--- src/rtl/tone_pkg.sv ---
// Shared types, widths and the phase-to-waveform mapping for the tone oscillator.
package tone_pkg;

  localparam int SAMPLE_W = 16;
  localparam int PHASE_W  = 32;
  localparam int AMP_W    = 8;

  localparam logic [AMP_W-1:0] AMP_MAX = '1;

  typedef enum logic [1:0] {
    WAVE_SQUARE = 2'd0,
    WAVE_SAW    = 2'd1,
    WAVE_TRI    = 2'd2,
    WAVE_SILENT = 2'd3
  } wave_sel_t;

  typedef enum logic [1:0] {
    ENV_IDLE    = 2'd0,
    ENV_ATTACK  = 2'd1,
    ENV_SUSTAIN = 2'd2,
    ENV_RELEASE = 2'd3
  } env_state_t;

  // acc_top is acc[31:15]; the lower phase bits never reach the waveform.
  function automatic logic [SAMPLE_W-1:0] wave_lookup(input wave_sel_t sel,
                                                      input logic [16:0] acc_top);
    logic [15:0] fold;
    logic [SAMPLE_W-1:0] result;
    fold = acc_top[16] ? ~acc_top[15:0] : acc_top[15:0];
    case (sel)
      WAVE_SQUARE: result = acc_top[16] ? 16'h8000 : 16'h7fff;
      WAVE_SAW:    result = {~acc_top[16], acc_top[15:1]};
      WAVE_TRI:    result = {~fold[15], fold[14:0]};
      default:     result = '0;
    endcase
    return result;
  endfunction

endpackage

--- src/rtl/tone_env.sv ---
// ADSR-style envelope (no decay) advancing only on sample ticks; amp saturates at 0 and 255.
module tone_env
  import tone_pkg::*;
#(
  parameter int ATTACK_STEP  = 8,
  parameter int RELEASE_STEP = 4
) (
  input  logic             clk_in,
  input  logic             rst_n_in,
  input  logic             tick,
  input  logic             gate,
  output logic [AMP_W-1:0] amp,
  output env_state_t       state,
  output logic             release_done
);

  localparam logic [AMP_W:0] ATK = (AMP_W+1)'(ATTACK_STEP);
  localparam logic [AMP_W:0] REL = (AMP_W+1)'(RELEASE_STEP);

  logic [AMP_W:0] attack_sum;
  logic           attack_full;
  logic           release_empty;

  assign attack_sum    = {1'b0, amp} + ATK;
  assign attack_full   = attack_sum >= {1'b0, AMP_MAX};
  assign release_empty = {1'b0, amp} <= REL;

  // Lets the top clear the phase accumulator on the same tick that the envelope dies.
  assign release_done = tick && (state == ENV_RELEASE) && !gate && release_empty;

  always_ff @(posedge clk_in or negedge rst_n_in) begin
    if (!rst_n_in) begin
      state <= ENV_IDLE;
      amp   <= '0;
    end else if (tick) begin
      case (state)
        ENV_IDLE: begin
          if (gate) begin
            amp   <= attack_full ? AMP_MAX : attack_sum[AMP_W-1:0];
            state <= attack_full ? ENV_SUSTAIN : ENV_ATTACK;
          end else begin
            amp <= '0;
          end
        end
        ENV_ATTACK: begin
          if (!gate) begin
            state <= ENV_RELEASE;
          end else begin
            amp   <= attack_full ? AMP_MAX : attack_sum[AMP_W-1:0];
            state <= attack_full ? ENV_SUSTAIN : ENV_ATTACK;
          end
        end
        ENV_SUSTAIN: begin
          amp <= AMP_MAX;
          if (!gate) state <= ENV_RELEASE;
        end
        default: begin
          if (gate) begin
            state <= ENV_ATTACK;
          end else if (release_empty) begin
            amp   <= '0;
            state <= ENV_IDLE;
          end else begin
            amp <= amp - REL[AMP_W-1:0];
          end
        end
      endcase
    end
  end

endmodule

--- src/rtl/tone_osc.sv ---
// Phase-accumulator tone oscillator with 2-cycle amplitude pipeline.
// Define TONE_OSC_ENVELOPE_EN to use the tone_env envelope instead of a plain gate.
module tone_osc
  import tone_pkg::*;
#(
  parameter int ATTACK_STEP  = 8,
  parameter int RELEASE_STEP = 4
) (
  input  logic                clk_in,
  input  logic                rst_n_in,
  input  logic [PHASE_W-1:0]  phase_incr_in,
  input  logic                note_on_in,
  input  logic                sample_tick_in,
  input  logic [1:0]          wave_sel_in,
  output logic [SAMPLE_W-1:0] sample_out,
  output logic                sample_valid_out,
  output logic [1:0]          env_state_out
);

  logic [PHASE_W-1:0] acc_reg;
  logic [AMP_W-1:0]   amp_cur;
  env_state_t         state_cur;
  logic               acc_clear;

`ifdef TONE_OSC_ENVELOPE_EN
  logic release_done;

  tone_env #(
    .ATTACK_STEP (ATTACK_STEP),
    .RELEASE_STEP(RELEASE_STEP)
  ) u_env (
    .clk_in      (clk_in),
    .rst_n_in    (rst_n_in),
    .tick        (sample_tick_in),
    .gate        (note_on_in),
    .amp         (amp_cur),
    .state       (state_cur),
    .release_done(release_done)
  );

  assign acc_clear = (state_cur == ENV_IDLE) || release_done;
`else
  localparam int unused_steps = ATTACK_STEP + RELEASE_STEP;

  env_state_t gate_state_reg;

  // The gate itself is the amplitude; only the debug state is registered.
  always_ff @(posedge clk_in or negedge rst_n_in) begin
    if (!rst_n_in) begin
      gate_state_reg <= ENV_IDLE;
    end else if (sample_tick_in) begin
      gate_state_reg <= note_on_in ? ENV_SUSTAIN : ENV_IDLE;
    end
  end

  assign amp_cur   = note_on_in ? AMP_MAX : '0;
  assign state_cur = gate_state_reg;
  assign acc_clear = !note_on_in;
`endif

  assign env_state_out = state_cur;

  logic [16:0]         snap_top_reg;
  wave_sel_t           snap_sel_reg;
  logic [AMP_W-1:0]    snap_amp_reg;
  logic                snap_valid_reg;
  logic [SAMPLE_W-1:0] wave1_reg;
  logic [AMP_W-1:0]    amp1_reg;
  logic                valid1_reg;
  logic [SAMPLE_W-1:0] sample_reg;
  logic                sample_valid_reg;

  logic signed [23:0]  product;
  logic                unused_product_bits;

  // Amp is unsigned, so it gets a zero sign bit before the signed multiply.
  assign product             = $signed(wave1_reg) * $signed({1'b0, amp1_reg});
  assign unused_product_bits = ^product[7:0];

  always_ff @(posedge clk_in or negedge rst_n_in) begin
    if (!rst_n_in) begin
      acc_reg          <= '0;
      snap_top_reg     <= '0;
      snap_sel_reg     <= WAVE_SILENT;
      snap_amp_reg     <= '0;
      snap_valid_reg   <= 1'b0;
      wave1_reg        <= '0;
      amp1_reg         <= '0;
      valid1_reg       <= 1'b0;
      sample_reg       <= '0;
      sample_valid_reg <= 1'b0;
    end else begin
      snap_valid_reg <= sample_tick_in;
      if (sample_tick_in) begin
        acc_reg      <= acc_clear ? '0 : acc_reg + phase_incr_in;
        snap_top_reg <= acc_reg[31:15];
        snap_sel_reg <= wave_sel_t'(wave_sel_in);
        snap_amp_reg <= amp_cur;
      end

      valid1_reg <= snap_valid_reg;
      if (snap_valid_reg) begin
        wave1_reg <= wave_lookup(snap_sel_reg, snap_top_reg);
        amp1_reg  <= snap_amp_reg;
      end

      sample_valid_reg <= valid1_reg;
      if (valid1_reg) sample_reg <= product[23:8];
    end
  end

  assign sample_out       = sample_reg;
  assign sample_valid_out = sample_valid_reg;

endmodule

--- config.mk ---
export PLATFORM = ihp-sg13g2
export DESIGN_NAME = tone_osc
export DESIGN_NICKNAME = d
export VERILOG_FILES = /design/src/rtl/tone_pkg.sv /design/src/rtl/tone_env.sv /design/src/rtl/tone_osc.sv
export SDC_FILE = /design/constraint.sdc
export NUM_CORES = 1
export LEC_CHECK = 0
export BUFFER_PORTS_ARGS = -buffer_cell sg13g2_buf_2
export CORE_UTILIZATION = 40
export CTS_BUF_LIST = sg13g2_buf_2
export CTS_CLUSTER_DIAMETER = 40
export DETAILED_ROUTE_END_ITERATION = 8
export PLACE_DENSITY = 0.6
export SYNTH_ARGS = -nofsm -noshare
export SYNTH_HDL_FRONTEND = slang
export SYNTH_HIERARCHICAL = 1
export SYNTH_SLANG_ARGS = --single-unit
--- constraint.sdc ---
create_clock -name clk_in -period 2.9 [get_ports clk_in]
set_clock_uncertainty 0.2 [all_clocks]
set_input_delay 0.58 -clock clk_in [delete_from_list [all_inputs] [get_ports clk_in]]
set_output_delay 0.58 -clock clk_in [all_outputs]
set_load 0.05 [all_outputs]
==> reports/metrics.yaml, run 1 <==
floorplan:
  io_pins: 57
  dieArea_um2: 65240
  fp.dieH_um: 255.4
  core.rowCount: 57
  core-area_um2: 47370
  initial_core_util_pct: 41.03
  fp.dieW_um: 255.4
  nWellTaps: 0
global_route:
  grt_pass1_vias: 10730
  track_usage_pct: 7.705
  grt_antenna_before_repair: 1
  grt_pass1_wl_um: 62420
  overflow: 0
  grt_max_degree: 17
critical_path:
  cp_cell_sequence: "xor2_1 -> buf_1 -> mux2_2 -> o21ai_1 -> a21o_1 -> buf_1 -> a221oi_1 -> nor4_2 -> buf_2 -> nand3_1 -> o21ai_1 -> nor4_2 -> nand4_1 -> buf_4 -> nand3_1 -> a221oi_1 -> buf_2 -> o21ai_1 -> o21ai_1 -> mux2_1 -> nand2_1"
  crit_buf_inv: 5
  r2r_start: "wave1_reg[5]"
  start_kind: "flip-flop"
  cpLargestDelayFamily: "compound AO/OA/AOI/OAI gates"
  path_max_fanout: 5
  worstPathRequired_ns: 2.95
  path_class: "flip-flop to flip-flop"
  slowest_delay_ns: 0.24
  worstPathArrival_ns: 3.06
  cp_common_cell: "o21ai_1"
  endpoint_kind: "flip-flop"
  reg2reg_slack_ns: -0.11
  crit_slowest_cell: "dfrbpq_2"
  worstReg2RegEnd: "sample_out[14]"
  reg2reg_depth: 21
cts:
  htree_levels: 4
  clockBufferDepth: 2
  cts_sinks: 88
  insertion_delay_ns: 0.37
  cts_tree: "done"
  cts_buffers: 17
  root_buffer: "buf_2"
  cts_hold_buf: 0
  clkTransAtPathRegs_ns: 0.11
drt:
  drc: 0
  routedWlPerCell_um: 20.37
  drtAntennaViolNets: 0
  vias: 10900
  dr.pass1.iters: 5
  finalWirelength_um: 38120
  drtIter0Drc: 564
  via_per_inst: 5.825
placed_design:
  pre_cts_ws_ns: -0.1138
  place_congestion: 0.4913
  placed_area_um2: 20610
  place_inst: 1801
  hpwl_um: 31030
  port_buffers: 55
min_path:
  hp-class: "flip-flop to flip-flop"
  hp-start: "acc_reg[28]"
  holdPathEnd: "snap_top_reg[13]"
  hold_depth: 2
timing:
  tightest_slew_ns: 0.2612
  timing.hold.ws_ns: 0.09482
  rsz0062_at_grt: "true"
  finalSetupViolCount: 6
  tns_ns: -0.3985
  final_hold_viol_count: 0
  min_period_over_period_pct: 103.8
  relSlewSlack_pct: 89.58
  fin_ws_ns: -0.1103
  timing.fmax_mhz: 332.2
  post-route-min-period_ns: 3.010
  final_max_slew_viol_count: 0
  fanout_violations: 1
run:
  maxCapViolCount: 0
logic_synthesis:
  ys_seq_area_share_pct: 22.18
  yosys_warnings: 3
  syn-num-nets: 1640
  synth_ff_type: "dfrbpq_1"
  ys_types: 38
  synthesis.area_um2: 19440
  postSynthCellCount: 1602
  synth-seq-cells: 88
  syn_avg_cell_area_um2: 12.13
cells_and_area:
  multi_input_area_um2: 12660
  final_common_cell: "buf_1"
  drive_gt1_share_pct: 9.888
  final-instance-count-excl-fill: 1871
  stdcell_area_um2: 21310
  antenna_cells: 0
  nFillCells: 3010
  areaGrowthSynthToFinish_pct: 9.643
  final_cell_mix: "334 x buf_1, 200 x o21ai_1, 139 x nand2_1"
  fin_nets: 1903
  ff_latch_area_um2: 4329
  largest_register_ffs: 32
power_and_ir_drop:
  ir_worst_vdd_mv: 10.69
  leakage_nw: 1715
  powerDensity_nw_per_um2: 446.9
run_status:
  status: "finished with violations"
  violations: "max-fanout violations, negative setup slack"
-- metal layers --
| layer | wire (µm) | vias up | GRT usage (%) |
|---|---|---|---|
| Metal4 | 1081 | 2 | 0.05311 |
| Metal2 | 20030 | 4716 | 18.65 |
| Metal5 | 16 | - | 0 |
| Metal3 | 16990 | 198 | 12.68 |
| Metal1 | - | 5983 | - |
-- where the power goes --
part	switching [mW]	internal, mW
clock network	0.304	0.123
registers	0.275	2.22
logic	3.53	3.07
total	4.11	5.41
-- logic make-up after synthesis --
group / after synthesis / share of synthesized area (%)
simple gates: 584 / 26.33
compound gates: 448 / 23.16
buf+inv: 290 / 13.23
xor+xnor: 149 / 11.13
flops: 88 / 22.18
mux: 42 / 3.931
other cells: 1 / 0.03734
-- worst max path at each step --
stage | cells past startpoint | from | slack (ns) | to
after floorplan | 22 | wave1_reg[4] | -0.01 | sample_out[8]
after global placement | 19 | wave1_reg[5] | -0.02 | sample_out[14]
after detailed placement | 19 | wave1_reg[4] | -0.11 | sample_out[10]
after CTS | 21 | wave1_reg[3] | -0.01 | sample_out[13]
after global routing | 20 | wave1_reg[5] | -0.35 | sample_out[14]
final | 21 | wave1_reg[5] | -0.11 | sample_out[14]
-- area by class of cell --
type / count / area share, %
sequential: 88 / 20.32
clock buffer: 17 / 0.7237
clock inverter: 8 / 0.2043
tie: 1 / 0.03406
inverter: 76 / 1.950
timing repair buffer: 458 / 17.36
multi-input combinational: 1223 / 59.41
-- tightest hold or removal path, delay by kind of cell (launching register included) --
kind            cells  cell delay (ns)
simple gates        1             0.05
flops               1             0.22
compound gates      1             0.04
-- cells in the mapped netlist, types with 15 or more instances --
library cell    n  area share [%]
inv_1          75             2.1
nand4_1        23             1.3
nand2b_1       54             2.5
nor3_1         35             1.6
or2_1          25             1.2
buf_8          17             2.1
buf_4          26             1.9
a22oi_1        43             2.4
nand3_1        44             2.1
o21ai_1       200             9.3
nand2_1       139             5.2
a21oi_1       121             5.6
a21o_1         53             3.5
and2_1         42             2.0
or3_1          18             1.2
nor2_1        131             4.9
xnor2_1       113             8.4
dfrbpq_1       88              22
a221oi_1       30             2.2
and3_1         15            0.98
buf_2          33             1.5
mux2_1         41             3.8
buf_1         136             5.1
xor2_1         36             2.7
nor2b_1        26             1.2
-- through the flow --
stage / total power [mW] / util [%]
2_1_floorplan: 7.355 / -
5_1_grt: 10.39 / 44.99
3_5_place_dp: 8.803 / 43.51
6_report: 9.523 / 44.99
4_1_cts: 9.389 / 44.55
3_3_place_gp: 8.665 / 43.51
-- timing repair --
action | in CTS | in global routing
resized for setup | 29 | 15
setup endpoints to repair | 7 | 12
setup buffers | 24 | 22
pin swaps | 33 | 35
(Power assumes the default switching activity.)
==> inputs of run 2 (changes only) <==
--- a/config.mk
+++ b/config.mk
@@ -6,11 +6,11 @@
 export NUM_CORES = 1
 export LEC_CHECK = 0
 export BUFFER_PORTS_ARGS = -buffer_cell sg13g2_buf_2
-export CORE_UTILIZATION = 40
+export CORE_UTILIZATION = 45
 export CTS_BUF_LIST = sg13g2_buf_2
 export CTS_CLUSTER_DIAMETER = 40
 export DETAILED_ROUTE_END_ITERATION = 8
-export PLACE_DENSITY = 0.6
+export PLACE_DENSITY = 0.66
 export SYNTH_ARGS = -nofsm -noshare
 export SYNTH_HDL_FRONTEND = slang
 export SYNTH_HIERARCHICAL = 1
==> run 2 against run 1 <==
The run still ends with max-fanout violations, negative setup slack unresolved. Final cell count shrank 0.80%. Non-clock buffer count shrank 15. Critical path type unchanged. Sequential power is essentially flat. Global-route usage grew 0.51 points. Largest power group unchanged. Highest routed layer unchanged. Die area shrank 9.6%. Via count grew 1.7%. Largest cell class unchanged.
==> reports/metrics.yaml, run 2 (synthesis gave the netlist of run 1 again) <==
run_status:
  status: "finished with violations"
  violations: "max-fanout violations, negative setup slack"
power_and_ir_drop:
  leakage_nw: 1408  # -18%
  pwr-share-clk_pct: 4.2  # -0.3 points
  combPwrFrac_pct: 69.6  # +0.3 points
  ir_worst_vdd_mv: 17.52  # +64%
  p_int_mw: 5.368  # -0.78%
  netSwitchingPower_mw: 4.111  # unchanged
  finalPower_mw: 9.481  # -0.44%
  powerDensity_nw_per_um2: 448.4  # +0.35%
  swShare_pct: 43.36  # +0.19 points
  seqPwrFrac_pct: 26.3  # about the same
run:
  maxCapViolCount: 0  # unchanged
floorplan:
  io_pins: 57  # unchanged
  fp.dieH_um: 242.8  # -4.9%
  nWellTaps: 0  # unchanged
  fp.dieW_um: 242.8  # -4.9%
  initial_core_util_pct: 45.92  # +4.9 points
  dieArea_um2: 58960  # -9.6%
  core.rowCount: 54  # -5.3%
  core-area_um2: 42330  # -11%
drt:
  routedWlPerCell_um: 19.88  # -2.4%
  dr_wl_metal3_um: 16390  # -3.5%
  finalWirelength_um: 36900  # -3.2%
  drtAntennaViolNets: 0  # unchanged
  drc: 0  # unchanged
  wl_metal2_um: 19200  # -4.1%
  vias: 11080  # +1.7%
  dr_wl_metal4_um: 1275  # +18%
  drtIter0Drc: 665  # +18%
  via_per_inst: 5.970  # +2.5%
  dr.pass1.iters: 5  # unchanged
cells_and_area:
  final_cell_mix: "332 x buf_1, 200 x o21ai_1, 138 x nand2_1"
  areaGrowthSynthToFinish_pct: 8.775
  antenna_cells: 0  # unchanged
  nFillCells: 2614  # -13%
  fin_nets: 1888  # -0.79%
  largest_register_ffs: 32  # unchanged
  multi_input_area_um2: 12640  # -0.16%
  ff_latch_area_um2: 4326  # about the same
  final_common_cell: "buf_1"
  drive_gt1_share_pct: 9.106  # -0.78 points
min_path:
  hp-class: "flip-flop to flip-flop"
placed_design:
  place_congestion: 0.5002  # +1.8%
  port_buffers: 55  # unchanged
  hpwl_um: 29870  # -3.7%
timing:
  tightest_slew_ns: 0.2988  # +0.03758 ns
  relSlewSlack_pct: 88.08  # -1.5 points
  min_period_over_period_pct: 104.0  # +0.19 points
  final_hold_viol_count: 0  # unchanged
  rsz0062_at_grt: "true"
  fanout_violations: 1  # unchanged
  fin_ws_ns: -0.1158  # -0.005445 ns
  timing.hold.ws_ns: 0.1113  # +0.01652 ns
  final_max_slew_viol_count: 0  # unchanged
  finalSetupViolCount: 5  # -1
  post-route-min-period_ns: 3.016  # +0.005445 ns
  timing.fmax_mhz: 331.6  # -0.18%
global_route:
  grt_pass1_vias: 10510  # -2.0%
  grt_pass1_wl_um: 60030  # -3.8%
  grt_antenna_before_repair: 0  # -1
  track_usage_pct: 8.218  # +0.51 points
  overflow: 0  # unchanged
  grt_max_degree: 17  # unchanged
cts:
  cts_tree: "done"
  clkTransAtPathRegs_ns: 0.09  # -0.02 ns
  cts_hold_buf: 0  # unchanged
  clockBufferDepth: 2  # unchanged
  root_buffer: "buf_2"
  cts_buffers: 17  # unchanged
  insertion_delay_ns: 0.35  # -0.02 ns
  htree_levels: 4  # unchanged
  cts_sinks: 88  # unchanged
critical_path:
  worstPathRequired_ns: 2.95  # about the same
  path_max_fanout: 5  # unchanged
  worstPathArrival_ns: 3.07  # about the same
  reg2reg_slack_ns: -0.12  # about the same
  path_class: "flip-flop to flip-flop"
  endpoint_kind: "flip-flop"
  start_kind: "flip-flop"
## run 2: final timing paths
check                           depth (start not counted)     startpoint                to
min in group asynchronous                               2       rst_n_in  snap_top_reg[16]
worst max register to register                         22   wave1_reg[5]     sample_out[8]
worst max-delay path                                   22   wave1_reg[5]     sample_out[8]
worst min-delay path                                    2  sample_out[9]     sample_out[9]
max in group asynchronous                               4       rst_n_in       acc_reg[18]
worst min register to register                          2  sample_out[9]     sample_out[9]
## run 2: layer usage
layer   vias to the layer above  GRT usage (%)  part of all wire [%]
Metal1                     5940              -                     -
Metal4                        2        0.07407                   3.5
Metal2                     4874          20.11                    52
Metal5                        -              0                  0.10
Metal3                      264          13.33                    44
## run 2: what timing repair did
item | in CTS | in global routing
resized for setup | 21 | 30
pin swaps | 20 | 38
setup endpoints to repair | 6 | 11
setup buffers | 29 | 25
## run 2: stage by stage
| stage | util (%) | TNS, ns | cells | setup slack [ns] | instance area (µm²) |
|---|---|---|---|---|---|
| after floorplan | - | -0.01267 | 1602 | -0.01267 | 19440 |
| after global placement | 48.15 | -0.2455 | 1779 | -0.09906 | 20380 |
| after detailed placement | 48.15 | -0.5724 | 1779 | -0.1423 | 20380 |
| after CTS | 49.29 | 0 | 1833 | 0.002149 | 20860 |
| after global routing | 49.95 | -1.910 | 1856 | -0.3134 | 21140 |
| final | 49.95 | -0.4144 | 1856 | -0.1158 | 21140 |
## run 2: layout make-up
cell class	instances	area share (%)
timing repair buffer	443	16.81
multi-input combinational	1223	59.79
sequential	88	20.46
clock inverter	8	0.2060
tie	1	0.03433
clock buffer	17	0.7295
inverter	76	1.965
## run 2: critical path, cell delays in order (launching register included)
cell and delay (ns):
dfrbpq_2 0.22, xor2_1 0.18, buf_1 0.12, xnor2_1 0.11, o21ai_1 0.10, buf_2 0.11, a21o_1 0.14, buf_2 0.09
a21oi_2 0.09, buf_2 0.10, buf_2 0.07, nand2_2 0.04, o21ai_1 0.08, buf_1 0.13, a21oi_2 0.04, nor4_2 0.29
nor4_1 0.10, o21ai_1 0.11, nand4_1 0.14, buf_1 0.11, o21ai_1 0.11, xor2_1 0.13, mux2_1 0.11
## run 2: power by group through the flow
stage | logic, mW | clock network [mW] | registers [mW]
finish | 6.60 | 0.394 | 2.49
global route | 7.28 | 0.467 | 2.54
CTS | 6.33 | 0.419 | 2.49
detailed placement | 6.16 | 0 | 2.52
global placement | 6.03 | 0 | 2.51
floorplan | 4.84 | 0 | 2.51
==> inputs of run 3 (changes only) <==
--- a/config.mk
+++ b/config.mk
@@ -6,11 +6,13 @@
 export NUM_CORES = 1
 export LEC_CHECK = 0
 export BUFFER_PORTS_ARGS = -buffer_cell sg13g2_buf_2
+export CAP_MARGIN = 10
 export CORE_UTILIZATION = 45
 export CTS_BUF_LIST = sg13g2_buf_2
 export CTS_CLUSTER_DIAMETER = 40
 export DETAILED_ROUTE_END_ITERATION = 8
 export PLACE_DENSITY = 0.66
+export SKIP_LAST_GASP = 1
 export SYNTH_ARGS = -nofsm -noshare
 export SYNTH_HDL_FRONTEND = slang
 export SYNTH_HIERARCHICAL = 1
==> run 3 against run 2 <==
The flow still finishes with violations (max-fanout violations, negative setup slack). First-iteration DRC count rose by 2.0%. Cell area is essentially flat. Worst setup slack got worse by 0.0075 ns. Utilization about the same. Combinational power barely moved. Power decreased by 0.25%. Clock power is essentially flat. Global-route usage barely moved. Register-to-register slack about the same. Final cell count unchanged. Via count up 0.21%. Critical path depth up 1. Largest power group unchanged. Highest routed layer unchanged.
==> reports/metrics.yaml, run 3 (synthesis gave the netlist of run 1 again) <==
timing:
  post-route-min-period_ns: 3.023  # +0.007532 ns
  finalSetupViolCount: 6  # +1
  timing.fmax_mhz: 330.8  # -0.25%
  rsz0062_at_grt: "true"
  min_period_over_period_pct: 104.3  # +0.26 points
  fin_ws_ns: -0.1233  # -0.007532 ns
  final_hold_viol_count: 0  # unchanged
  tightest_slew_ns: 0.2999  # +0.001060 ns
  final_max_slew_viol_count: 0  # unchanged
  timing.hold.ws_ns: 0.1114  # +0.00003900 ns
  relSlewSlack_pct: 88.04  # about the same
  fanout_violations: 1  # unchanged
cells_and_area:
  antenna_cells: 0  # unchanged
  final_common_cell: "buf_1"
  final_cell_mix: "334 x buf_1, 200 x o21ai_1, 138 x nand2_1"
  final-instance-count-excl-fill: 1856  # unchanged
  areaGrowthSynthToFinish_pct: 8.672  # about the same
  fin_util_pct: 49.90  # about the same
  largest_register_ffs: 32  # unchanged
  multi_input_area_um2: 12630  # about the same
  fin_nets: 1888  # unchanged
  drive_gt1_share_pct: 8.890  # -0.22 points
  ff_latch_area_um2: 4326  # unchanged
  stdcell_area_um2: 21120  # about the same
  nFillCells: 2616  # +0.077%
min_path:
  hp-class: "flip-flop to flip-flop"
  hp-start: "sample_out[9]"
  holdPathEnd: "sample_out[9]"
  hold_depth: 2  # unchanged
floorplan:
  fp.dieH_um: 242.8  # unchanged
  initial_core_util_pct: 45.92  # unchanged
  fp.dieW_um: 242.8  # unchanged
  dieArea_um2: 58960  # unchanged
  core.rowCount: 54  # unchanged
  nWellTaps: 0  # unchanged
  io_pins: 57  # unchanged
  core-area_um2: 42330  # unchanged
drt:
  vias: 11100  # +0.21%
  routedWlPerCell_um: 19.86  # about the same
  via_per_inst: 5.982  # +0.21%
  drc: 0  # unchanged
  drtAntennaViolNets: 0  # unchanged
  drtIter0Drc: 678  # +2.0%
  finalWirelength_um: 36870  # about the same
  dr.pass1.iters: 5  # unchanged
placed_design:
  place_inst: 1779  # unchanged
  hpwl_um: 29870  # unchanged
  placed_area_um2: 20380  # unchanged
  place_congestion: 0.5002  # unchanged
  port_buffers: 55  # unchanged
cts:
  cts_buffers: 17  # unchanged
  htree_levels: 4  # unchanged
  cts_hold_buf: 0  # unchanged
  insertion_delay_ns: 0.35  # about the same
  clkTransAtPathRegs_ns: 0.08  # about the same
  cts_tree: "done"
  clockBufferDepth: 2  # unchanged
  cts_sinks: 88  # unchanged
  root_buffer: "buf_2"
run_status:
  status: "finished with violations"
  violations: "max-fanout violations, negative setup slack"
critical_path:
  r2r_start: "wave1_reg[5]"
  reg2reg_depth: 23  # +4.5%
  worstReg2RegEnd: "sample_out[14]"
  path_class: "flip-flop to flip-flop"
  worstPathRequired_ns: 2.94  # about the same
  endpoint_kind: "flip-flop"
  path_max_fanout: 5  # unchanged
  reg2reg_slack_ns: -0.12  # about the same
  start_kind: "flip-flop"
  worstPathArrival_ns: 3.06  # about the same
run:
  maxCapViolCount: 0  # unchanged
power_and_ir_drop:
  powerDensity_nw_per_um2: 447.7  # -0.16%
  ir_worst_vdd_mv: 17.51  # about the same
  leakage_nw: 1409  # about the same
global_route:
  grt_antenna_before_repair: 0  # unchanged
  overflow: 0  # unchanged
  track_usage_pct: 8.214  # about the same
  grt_pass1_vias: 10510  # unchanged
  grt_max_degree: 17  # unchanged
  grt_pass1_wl_um: 60020  # about the same
==> run 3: through the flow <==
| stage | total power [mW] | setup slack (ns) | setup TNS (ns) |
|---|---|---|---|
| 2_1_floorplan | 7.355 | -0.01267 | -0.01267 |
| 6_report | 9.457 | -0.1233 | -0.4518 |
| 4_1_cts | 9.240 | -0.0001774 | -0.0001774 |
| 3_3_place_gp | 8.543 | -0.09906 | -0.2455 |
| 3_5_place_dp | 8.682 | -0.1423 | -0.5724 |
| 5_1_grt | 10.27 | -0.3054 | -1.920 |
==> run 3: layout make-up <==
cell class / count / share of cell area, %
multi-input cells: 1223 / 59.80
flip-flops and latches: 88 / 20.48
repair buffers: 443 / 16.79
inverters: 76 / 1.967
clock buffers: 17 / 0.7302
clock inverters: 8 / 0.2062
tie cells: 1 / 0.03436
==> run 3: where the power goes <==
group | internal, mW | switching (mW) | total, mW
Combinational | 3.02 | 3.55 | 6.57
Clock | 0.123 | 0.271 | 0.395
Sequential | 2.22 | 0.271 | 2.49
Total | 5.36 | 4.09 | 9.46
==> run 3: per-layer routing <==
metal	global-route usage, %	vias up	wire (µm)
Metal1	-	5941	-
Metal2	20.12	4872	19080
Metal3	13.31	286	16380
Metal4	0.07407	4	1354
Metal5	0	-	56
==> run 3: repair_timing <==
action / CTS / global route
cloned: 0 / 0
endpoints found under the hold margin: 0 / 0
pin swaps: 20 / 37
setup buffers: 29 / 25
endpoints found under the setup margin: 6 / 11
gates resized for setup: 20 / 26
==> run 3: worst max-delay path: stages (launching register included) <==
cell and delay (ns):
dfrbpq_2 0.22, xor2_1 0.18, buf_1 0.12, xnor2_1 0.11, o21ai_1 0.11, buf_2 0.11, a21o_1 0.14, buf_2 0.10
a21oi_2 0.09, buf_2 0.10, buf_2 0.07, nand2_2 0.04, o21ai_1 0.08, buf_2 0.14, xnor2_1 0.10, nor2_1 0.07
nand4_1 0.05, buf_4 0.11, nand3_1 0.11, a221oi_1 0.25, o21ai_1 0.11, o21ai_1 0.10, mux2_1 0.20, nand2_1 0.03
==> run 3: how the worst max path moves through the flow <==
stage / from / cells after the start / endpoint / slack [ns]
2_1_floorplan: wave1_reg[4] / 22 / sample_out[8] / -0.01
4_1_cts: wave1_reg[11] / 20 / sample_out[14] / -0.0002
3_3_place_gp: amp1_reg[6] / 19 / sample_out[14] / -0.1
3_5_place_dp: amp1_reg[6] / 18 / sample_out[14] / -0.14
6_report: wave1_reg[5] / 23 / sample_out[14] / -0.12
5_1_grt: wave1_reg[5] / 23 / sample_out[13] / -0.31
